`src/rtl/hazard_pkg.sv`:
```
// -----------------------------------------------------------------------------
// hazard_pkg -- shared types and constants for the pipeline hazard controller.
//
// Contents:
//   hc_state_e    : controller state (RUN / MEMWAIT)
//   PCSRC_*       : encodings of the PC select output
//   MEM_TIMEOUT   : wait-counter value at which an unanswered memory access
//                   is abandoned
//   hc_ctrl_t     : bundle of all decoded control outputs
//   load_use_hit  : load-use hazard detection between ID and ID/EX
// -----------------------------------------------------------------------------
package hazard_pkg;

    typedef enum logic [0:0] {
        ST_RUN     = 1'b0,
        ST_MEMWAIT = 1'b1
    } hc_state_e;

    localparam logic [1:0] PCSRC_SEQ = 2'b00;
    localparam logic [1:0] PCSRC_BR  = 2'b01;
    localparam logic [1:0] PCSRC_JMP = 2'b10;

    localparam logic [3:0] MEM_TIMEOUT = 4'd15;

    typedef struct packed {
        logic       pc_write;
        logic       bf1_write;
        logic       bf1_flush;
        logic       bf2_flush;
        logic       bf3_flush;
        logic       freeze;
        logic [1:0] pc_src;
        logic       mem_req;
        logic       mem_err;
    } hc_ctrl_t;

    // A load in EX whose destination feeds a source of the ID instruction.
    // Register 0 is hard-wired to zero, so it never creates a dependency.
    function automatic logic load_use_hit(
        input logic       mem_read,
        input logic [4:0] dest,
        input logic [4:0] rs,
        input logic [4:0] rt,
        input logic       uses_rt
    );
        return mem_read && (dest != 5'd0) &&
               ((dest == rs) || (uses_rt && (dest == rt)));
    endfunction

endpackage

```
`src/rtl/hc_sat_counter.sv`:
```
// -----------------------------------------------------------------------------
// hc_sat_counter -- up-counter that sticks at its maximum value.
//
// Ports:
//   clk    in   clock, rising edge
//   rst_n  in   asynchronous active-low reset, clears the count
//   en     in   increment enable
//   count  out  current count (WIDTH bits, saturates at all-ones)
// -----------------------------------------------------------------------------
module hc_sat_counter #(
    parameter int WIDTH = 16
) (
    input  logic             clk,
    input  logic             rst_n,
    input  logic             en,
    output logic [WIDTH-1:0] count
);

    // NOTE: sequential state is updated with non-blocking assignments so every
    // flop samples pre-edge values regardless of block evaluation order.
    always_ff @(posedge clk or negedge rst_n) begin
        if (!rst_n) begin
            count <= '0;
        end else if (en && (count != '1)) begin
            count <= count + WIDTH'(1);
        end
    end

endmodule

```
`src/rtl/hazard_ctrl.sv`:
```
// -----------------------------------------------------------------------------
// hazard_ctrl -- hazard and memory-wait controller for a 5-stage pipeline.
//
// Handles control redirects (taken branch / jump resolved in MEM), load-use
// stalls between ID and EX, and stalls on a slow data memory with a timeout.
// Outputs are decoded combinationally from the state and current inputs.
//
// Ports:
//   clk_HC, rst_n_HC            clock, async active-low reset
//   rs_ID, rt_ID, usesRt_ID     ID-stage source registers / rt usage
//   MemRead_EX, rtDest_EX       load flag and destination in ID/EX
//   branch_MEM, zf_MEM, jump_MEM, MemRead_MEM, MemWrite_MEM
//                               EX/MEM control bits
//   mem_ack                     data memory completion
//   pcWrite_HC, bf1Write_HC     PC and IF/ID load enables
//   bf1Flush_HC..bf3Flush_HC    clear control bits of IF/ID, ID/EX, EX/MEM
//   freeze_HC                   hold every pipeline buffer and the PC
//   pcSrc_HC                    PC select (PCSRC_SEQ / PCSRC_BR / PCSRC_JMP)
//   mem_req_HC, memErr_HC       memory request, one-cycle timeout pulse
//   stallCnt_HC, flushCnt_HC    (only with HC_STATS_EN) saturating counts of
//                               stall cycles and redirect cycles
//
// Build option: define HC_STATS_EN to add the statistics counters.
// -----------------------------------------------------------------------------
module hazard_ctrl
    import hazard_pkg::*;
(
    input  logic       clk_HC,
    input  logic       rst_n_HC,
    input  logic [4:0] rs_ID,
    input  logic [4:0] rt_ID,
    input  logic       usesRt_ID,
    input  logic       MemRead_EX,
    input  logic [4:0] rtDest_EX,
    input  logic       branch_MEM,
    input  logic       zf_MEM,
    input  logic       jump_MEM,
    input  logic       MemRead_MEM,
    input  logic       MemWrite_MEM,
    input  logic       mem_ack,
    output logic       pcWrite_HC,
    output logic       bf1Write_HC,
    output logic       bf1Flush_HC,
    output logic       bf2Flush_HC,
    output logic       bf3Flush_HC,
    output logic       freeze_HC,
    output logic [1:0] pcSrc_HC,
    output logic       mem_req_HC,
    output logic       memErr_HC
`ifdef HC_STATS_EN
    ,
    output logic [15:0] stallCnt_HC,
    output logic [15:0] flushCnt_HC
`endif
);

    // ------------------------------------------------------------------
    // Reset synchroniser: assertion is immediate, release follows clk_HC.
    // ------------------------------------------------------------------
    logic [1:0] rst_sync_q;
    logic       rst_sync_n;

    always_ff @(posedge clk_HC or negedge rst_n_HC) begin
        if (!rst_n_HC) begin
            rst_sync_q <= 2'b00;
        end else begin
            rst_sync_q <= {rst_sync_q[0], 1'b1};
        end
    end

    assign rst_sync_n = rst_sync_q[1];

    // ------------------------------------------------------------------
    // State and wait counter
    // ------------------------------------------------------------------
    hc_state_e  state_q, state_d;
    logic [3:0] wait_cnt_q, wait_cnt_d;

    always_ff @(posedge clk_HC or negedge rst_sync_n) begin
        if (!rst_sync_n) begin
            state_q    <= ST_RUN;
            wait_cnt_q <= '0;
        end else begin
            state_q    <= state_d;
            wait_cnt_q <= wait_cnt_d;
        end
    end

    // ------------------------------------------------------------------
    // Decode
    // ------------------------------------------------------------------
    logic     redirect;
    logic     mem_access;
    logic     load_use;
    logic     mem_stall;
    hc_ctrl_t ctrl;

    assign redirect   = (branch_MEM && zf_MEM) || jump_MEM;
    assign mem_access = MemRead_MEM || MemWrite_MEM;
    assign load_use   = load_use_hit(MemRead_EX, rtDest_EX, rs_ID, rt_ID, usesRt_ID);

    // NOTE: every signal assigned in this block gets a default first, so no
    // path leaves a value unassigned and no latch is inferred.
    always_comb begin
        ctrl           = '0;
        ctrl.pc_write  = 1'b1;
        ctrl.bf1_write = 1'b1;
        ctrl.pc_src    = PCSRC_SEQ;
        mem_stall      = 1'b0;
        state_d        = state_q;
        wait_cnt_d     = wait_cnt_q;

        case (state_q)
            ST_RUN: begin
                if (redirect) begin
                    // Redirect flushes the wrong-path instructions and also
                    // cancels whatever memory access sits in EX/MEM.
                    ctrl.pc_src    = jump_MEM ? PCSRC_JMP : PCSRC_BR;
                    ctrl.bf1_flush = 1'b1;
                    ctrl.bf2_flush = 1'b1;
                    ctrl.bf3_flush = 1'b1;
                end else if (mem_access) begin
                    ctrl.mem_req = 1'b1;
                    if (!mem_ack) begin
                        mem_stall  = 1'b1;
                        state_d    = ST_MEMWAIT;
                        wait_cnt_d = '0;
                    end
                end
            end

            ST_MEMWAIT: begin
                // The pipeline is frozen here, so EX/MEM still holds the
                // memory instruction and no redirect can be pending.
                ctrl.mem_req = 1'b1;
                if (mem_ack) begin
                    state_d    = ST_RUN;
                    wait_cnt_d = '0;
                end else if (wait_cnt_q == MEM_TIMEOUT) begin
                    ctrl.mem_req = 1'b0;
                    ctrl.mem_err = 1'b1;
                    state_d      = ST_RUN;
                    wait_cnt_d   = '0;
                end else begin
                    mem_stall  = 1'b1;
                    wait_cnt_d = wait_cnt_q + 4'd1;
                end
            end

            default: begin
                state_d    = ST_RUN;
                wait_cnt_d = '0;
            end
        endcase

        // A memory freeze outranks a load-use stall. Once the freeze is
        // released the dependent instruction is still in ID, so the
        // load-use bubble is inserted in that same release cycle.
        if (mem_stall) begin
            ctrl.freeze    = 1'b1;
            ctrl.pc_write  = 1'b0;
            ctrl.bf1_write = 1'b0;
        end else if (load_use && !ctrl.bf3_flush) begin
            ctrl.pc_write  = 1'b0;
            ctrl.bf1_write = 1'b0;
            ctrl.bf2_flush = 1'b1;
        end
    end

    // ------------------------------------------------------------------
    // Outputs: forced to zero for as long as the raw reset is low.
    // ------------------------------------------------------------------
    assign pcWrite_HC  = rst_n_HC & ctrl.pc_write;
    assign bf1Write_HC = rst_n_HC & ctrl.bf1_write;
    assign bf1Flush_HC = rst_n_HC & ctrl.bf1_flush;
    assign bf2Flush_HC = rst_n_HC & ctrl.bf2_flush;
    assign bf3Flush_HC = rst_n_HC & ctrl.bf3_flush;
    assign freeze_HC   = rst_n_HC & ctrl.freeze;
    assign pcSrc_HC    = rst_n_HC ? ctrl.pc_src : PCSRC_SEQ;
    assign mem_req_HC  = rst_n_HC & ctrl.mem_req;
    assign memErr_HC   = rst_n_HC & ctrl.mem_err;

`ifdef HC_STATS_EN
    // bf3Flush is raised only by a redirect, so it marks redirect cycles.
    hc_sat_counter #(.WIDTH(16)) u_stall_cnt (
        .clk   (clk_HC),
        .rst_n (rst_sync_n),
        .en    (~ctrl.pc_write),
        .count (stallCnt_HC)
    );

    hc_sat_counter #(.WIDTH(16)) u_flush_cnt (
        .clk   (clk_HC),
        .rst_n (rst_sync_n),
        .en    (ctrl.bf3_flush),
        .count (flushCnt_HC)
    );
`endif

endmodule

```
`config.mk`:
```
export PLATFORM = ihp-sg13g2
export DESIGN_NAME = hazard_ctrl
export DESIGN_NICKNAME = d
export VERILOG_FILES = /design/src/rtl/hazard_pkg.sv /design/src/rtl/hc_sat_counter.sv /design/src/rtl/hazard_ctrl.sv
export SDC_FILE = /design/constraint.sdc
export NUM_CORES = 1
export LEC_CHECK = 0
export BUFFER_PORTS_ARGS = -buffer_cell sg13g2_buf_1
export CORE_MARGIN = 25
export CORE_UTILIZATION = 25
export CTS_CLUSTER_DIAMETER = 100
export DETAILED_ROUTE_END_ITERATION = 6
export SLEW_MARGIN = 5
export SYNTH_ARGS = -nofsm -noshare
export SYNTH_HDL_FRONTEND = slang
export SYNTH_HIERARCHICAL = 1
export SYNTH_SLANG_ARGS = --single-unit
```
`constraint.sdc`:
```
create_clock -name clk_HC -period 0.8 [get_ports clk_HC]
set_input_delay 0.08 -clock clk_HC [delete_from_list [all_inputs] [get_ports clk_HC]]
set_output_delay 0.08 -clock clk_HC [all_outputs]
set_load 0.02 [all_outputs]
```
==> flow_summary.ini, run 1 <==
[global_routing]
antenna_found_initial = 0
grt_max_degree = 8
grt_pass1_vias = 654
grtUsageTotal_pct = 3.09
grt_pass1_wl_microns = 4110
grt_overflow = 0

[power]
finalPower_mw = 0.959
power.leakage_nw = 146
p_per_area_nw_per_um2 = 643
peakVddDrop_uv = 3860

[route]
drtIter0Drc = 27
metal3_length_microns = 1290
wl_per_cell_microns = 21.4
finalWirelength_microns = 2650
wl_metal4_microns = 10
vias = 585
drc = 0
drt_pass1_iterations = 3
viasPerCell = 4.72
ant_nets = 0
wl_metal2_microns = 1350

[cts]
cts_tree = built
cts_root_buf = buf_2
clock_path_buffers = 2
cts_max_level = 1
cts_sinks = 7
holdBufCountCts = 0
cts.clk_slew.worst_paths_ns = 0.05
clk_latency_ns = 0.15
cts_buffers = 3

[placed_design]
gp_congestion = 0.564
portBuffers = 34
dpl-instance-area_sq_um = 1320
dp_hpwl_microns = 2280

[sta]
slew_viol_final = 0
hold_viol = 0
setup_viol = 10
fin_skew_ns = 0.00204
setup_tns_ns = -1.55
rsz0062_at_grt = true
whs_ns = 0.201
relSlewSlack_pct = 93.1
final.period_utilization_pct = 133
finalCriticalPeriod_ns = 1.06
max_freq_mhz = 941
fanout_violations = 0
worstMarginPinSlew_ns = 0.174
worst_slack_ns = -0.262

[synth]
yosysMostFrequentCell = xor2_1
synth.distinct_cells = 22
yosys.area_share.xor_xnor_pct = 15.0
yosysTopAreaCellShare_pct = 35.5
synth_nets = 93
synth_comb_area_leader = simple AND/OR/NAND/NOR gates
synth_area_leaders = dfrbpq_1 (35%), xor2_1 (14%), o21ai_1 (5.6%)
avgSynthCellArea_sq_um = 14.2
postSynthCellCount = 68
muxShareOfSynthArea_pct = 0
ys_warn_count = 3
yosysSeqAreaShare_pct = 35.5
synth_flop_cell = dfrbpq_1
ys_ff_latch = 7
synth-compound-area-share_pct = 12.6
yosysTopAreaCell = dfrbpq_1
synth-simple-area-share_pct = 33.0
syn_area_sq_um = 967
synth_commonest_cells = xor2_1 (9), dfrbpq_1 (7), nor2_1 (7)

[floorplanning]
core.rowCount = 16
start_util_pct = 26.0
die_x_microns = 112
nWellTaps = 0
io-pin-count = 35
coreArea_sq_um = 3720
dieArea_sq_um = 12600
die_h_microns = 112

[setup_path]
crit_arrival_ns = 0.98
crit_end = pcWrite_HC
rr_worst_depth = 5
criticalPathCategory = register to primary output
cpPeakStageDelay_ns = 0.19
cp-startpoint = wait_cnt_q[2]$_DFFE_PN0P_
cp-end-kind = primary output
cp_common_cell = nor3_2
critPathLaunchType = register
r2r_start = state_q$_DFF_PN0_
worstPathRequired_ns = 0.72
slowest_stage = dfrbpq_2
path_cells = nand3_1, nor3_2, nor3_2, nand2b_2, a21oi_2, buf_2
r2r_end = wait_cnt_q[3]$_DFFE_PN0P_
rrSetupSlack_ns = -0.02
critPathMaxFanout = 2

[cells_and_area]
fin_util_pct = 40.2
area_growth_pct = 54.4
num-fill-cells = 249
n_antenna_cell = 0
drive_gt1_share_pct = 22.6
stdcell_area_sq_um = 1490
nets = 150

[hold_path]
holdCritPathClass = input port to async pin

[run]
maxCapViolations = 0

[status]
violations = setup timing
status = complete, but fails checks
metrics by stage:
step                setup slack [ns]  cells
finish                        -0.262    124
global route                  -0.379    124
CTS                           -0.267    121
detailed placement            -0.147    116
global placement              -0.137    116
floorplan                     -0.103     68
area by class of cell:
class                   instances  area (sq um)  area share, %
flip-flops and latches          7           347           23.2
tie cells                       1          7.26          0.486
clock inverters                 1          5.44          0.365
repair buffers                 54           472           31.6
multi-input cells              55           613           41.1
clock buffers                   3          27.2           1.82
inverters                       3          21.8           1.46
power breakdown:
part,internal (mW),switching (mW)
Sequential,0.526,0.0151
Combinational,0.131,0.132
Clock,0.0777,0.0779
worst min path at each step:
| stage | from | to |
|---|---|---|
| floorplan | mem_ack | state_q$_DFF_PN0_ |
| CTS | rst_n_HC | rst_sync_q[1]$_DFF_PN0_ |
| finish | rst_n_HC | rst_sync_q[1]$_DFF_PN0_ |
| detailed placement | rst_sync_q[0]$_DFF_PN0_ | rst_sync_q[1]$_DFF_PN0_ |
| global placement | rst_sync_q[0]$_DFF_PN0_ | rst_sync_q[1]$_DFF_PN0_ |
| global route | rst_n_HC | rst_sync_q[0]$_DFF_PN0_ |
flip-flops by register name (all words and copies together) (netlist names):
register	count
state_q	1
rst_sync_q	2
wait_cnt_q	4
worst max-delay path, delay by kind of cell (launching register included):
kind,cells,cell delay (ns)
AOI/OAI and AO/OA,1,0.08
and+or+nand+nor,4,0.45
DFF,1,0.19
buffers and inverters,1,0.12
timing repair:
action / 4_1_cts / 5_1_grt
resized for setup: 18 / 6
setup buffers: 1 / 3
endpoints found under the setup margin: 13 / 14
pin swaps: 2 / 1
hold endpoints to repair: 0 / 0
cell families after synthesis:
family                    after synthesis
DFF                                     7
and+or+nand+nor                        32
xor gates and xnor gates               10
other                                   1
buffers and inverters                   5
AOI/OAI and AO/OA                      13
cell usage in the layout (no fill, tap or decap), types with 2 or more instances in the layout:
cell type	netlist	routed
xor2_1	9	9
buf_2	0	11
inv_1	3	3
dfrbpq_1	7	5
nor3_2	3	4
nand2_1	3	3
buf_1	2	42
a22oi_1	2	2
a21oi_1	5	4
buf_8	0	4
dfrbpq_2	0	2
nand3_1	2	2
o21ai_1	6	6
and2_1	5	5
nor2_1	7	6
layer usage:
| metal | vias up | track usage (%) | part of all wire [%] |
|---|---|---|---|
| Metal1 | 345 | - | - |
| Metal2 | 238 | 6.83 | 51 |
| Metal3 | 2 | 5.62 | 49 |
| Metal4 | 0 | 0 | 0.38 |
| Metal5 | - | 0 | 0 |
(Power assumes the default switching activity.)
==> run 2, diff against run 1 <==
--- a/config.mk
+++ b/config.mk
@@ -10,6 +10,7 @@
 export CORE_UTILIZATION = 25
 export CTS_CLUSTER_DIAMETER = 100
 export DETAILED_ROUTE_END_ITERATION = 6
+export SKIP_CTS_REPAIR_TIMING = 1
 export SLEW_MARGIN = 5
 export SYNTH_ARGS = -nofsm -noshare
 export SYNTH_HDL_FRONTEND = slang
==> constraint.sdc (replaced) <==
create_clock -name clk_HC -period 1.1 [get_ports clk_HC]
set_input_delay 0.11 -clock clk_HC [delete_from_list [all_inputs] [get_ports clk_HC]]
set_output_delay 0.11 -clock clk_HC [all_outputs]
set_load 0.02 [all_outputs]
==> flow_summary.ini, run 2 (synthesized netlist as in run 1, its figures left out) <==
[status]
status = complete, but fails checks
violations = setup timing

[global_routing]
antenna_found_initial = 0
grt_max_degree = 8
grt_pass1_vias = 561
grt_overflow = 0
grtUsageTotal_pct = 2.76
grt_pass1_wl_microns = 3610

[floorplanning]
coreArea_sq_um = 3720
die_x_microns = 112
io-pin-count = 35
start_util_pct = 26.0
nWellTaps = 0
dieArea_sq_um = 12600
die_h_microns = 112
core.rowCount = 16

[cells_and_area]
n_antenna_cell = 0
final_cell_count_no_fill = 108
area_growth_pct = 32.1
drive_gt1_share_pct = 13.0
nets = 134
top_regs = wait_cnt_q: 4 flops, rst_sync_q: 2 flops, state_q: 1 flops
layout_common_cells = buf_1 (35), xor2_1 (9), nor2_1 (7)
multi_input_area_sq_um = 591
largest_reg_flops = 4
top_register = wait_cnt_q
num-fill-cells = 259
register_area_sq_um = 348
final_common_cell = buf_1
stdcell_area_sq_um = 1280

[sta]
worst_slack_ns = -0.0143
setup_viol = 3
rsz0062_at_grt = true
fin_skew_ns = 0.00122
finalCriticalPeriod_ns = 1.11
relSlewSlack_pct = 93.1
hold_viol = 0
slew_viol_final = 0
worstMarginPinSlew_ns = 0.173
final.period_utilization_pct = 101
whs_ns = 0.177
fanout_violations = 0
max_freq_mhz = 897

[setup_path]
rr_worst_depth = 4
rrSetupSlack_ns = 0.28
crit_arrival_ns = 1.00
critPathMaxFanout = 5
cp-end-kind = primary output
critPathLaunchType = register
r2r_end = wait_cnt_q[3]$_DFFE_PN0P_
r2r_start = state_q$_DFF_PN0_
worstPathRequired_ns = 0.99
criticalPathCategory = register to primary output

[power]
peakVddDrop_uv = 1930
power.leakage_nw = 154
p_per_area_nw_per_um2 = 518

[route]
wl_metal4_microns = 9
ant_nets = 0
viasPerCell = 5.14
vias = 555
metal3_length_microns = 1190
drc = 0
drtIter0Drc = 23
drt_pass1_iterations = 4
finalWirelength_microns = 2480
wl_metal2_microns = 1270
wl_per_cell_microns = 22.9

[cts]
clock_path_buffers = 2
cts_tree = built
cts_sinks = 7
cts.clk_slew.worst_paths_ns = 0.04
cts_max_level = 1
cts_buffers = 3
clk_latency_ns = 0.15
cts_root_buf = buf_2

[hold_path]
hold_depth = 2
hold_path_end = state_q$_DFF_PN0_
hp-start = mem_ack
holdCritPathClass = input port to register

[placed_design]
dpl-instance-area_sq_um = 1200
gp_congestion = 0.563
place_inst = 100
portBuffers = 34
dp_hpwl_microns = 2190

[run]
maxCapViolations = 0
-- run 2: cell count changes in the layout (fill, tap and decap cells not counted), sizes merged --
cell and change:
buf -16
-- run 2: final cells by class --
| type | instances | area share, % |
|---|---|---|
| Clock buffer | 3 | 2.13 |
| Clock inverter | 1 | 0.426 |
| Inverter | 3 | 1.28 |
| Multi-Input combinational cell | 55 | 46.3 |
| Sequential cell | 7 | 27.3 |
| Tie cell | 1 | 0.568 |
| Timing Repair Buffer | 38 | 22.0 |
-- run 2: worst max-delay path: stages (launching register included) --
cell,delay (ns)
dfrbpq_2,0.21
nand3_1,0.13
nor3_2,0.14
nor3_2,0.06
nand2b_1,0.11
a21oi_2,0.09
buf_2,0.12
-- run 2: metrics by stage --
step                      utilization (%)  setup WS, ns  setup TNS (ns)  total power [mW]
after global routing                 34.4       -0.0989          -0.386             0.699
after floorplan                         -        0.0712               0             0.486
after global placement               32.3         0.103               0             0.536
final                                34.4       -0.0143         -0.0315             0.662
after detailed placement             32.3        0.0749               0             0.539
after CTS                            33.2        -0.101          -0.270             0.655
-- run 2: how the worst max path moves through the flow --
stage / cells past startpoint / startpoint / to / slack, ns
final: 6 / wait_cnt_q[0]$_DFFE_PN0P_ / bf1Write_HC / -0.01
after global routing: 6 / wait_cnt_q[0]$_DFFE_PN0P_ / bf1Write_HC / -0.1
after CTS: 6 / wait_cnt_q[0]$_DFFE_PN0P_ / bf1Write_HC / -0.10
after detailed placement: 6 / wait_cnt_q[0]$_DFFE_PN0P_ / bf1Write_HC / 0.07
after global placement: 7 / rtDest_EX[1] / bf2Flush_HC / 0.10
after floorplan: 6 / wait_cnt_q[0]$_DFFE_PN0P_ / pcWrite_HC / 0.07
-- run 2: layer usage --
metal / share of wire (%) / vias to the layer above / GRT usage (%)
Metal5: 0 / - / 0
Metal4: 0.36 / 0 / 0
Metal3: 48 / 6 / 5.02
Metal2: 51 / 237 / 6.10
Metal1: - / 312 / -
-- run 2: power breakdown --
group,total [mW],internal (mW),switching [mW]
combinational,0.145,0.0645,0.0801
sequential,0.404,0.386,0.0179
clock,0.113,0.0565,0.0567
total,0.662,0.507,0.155
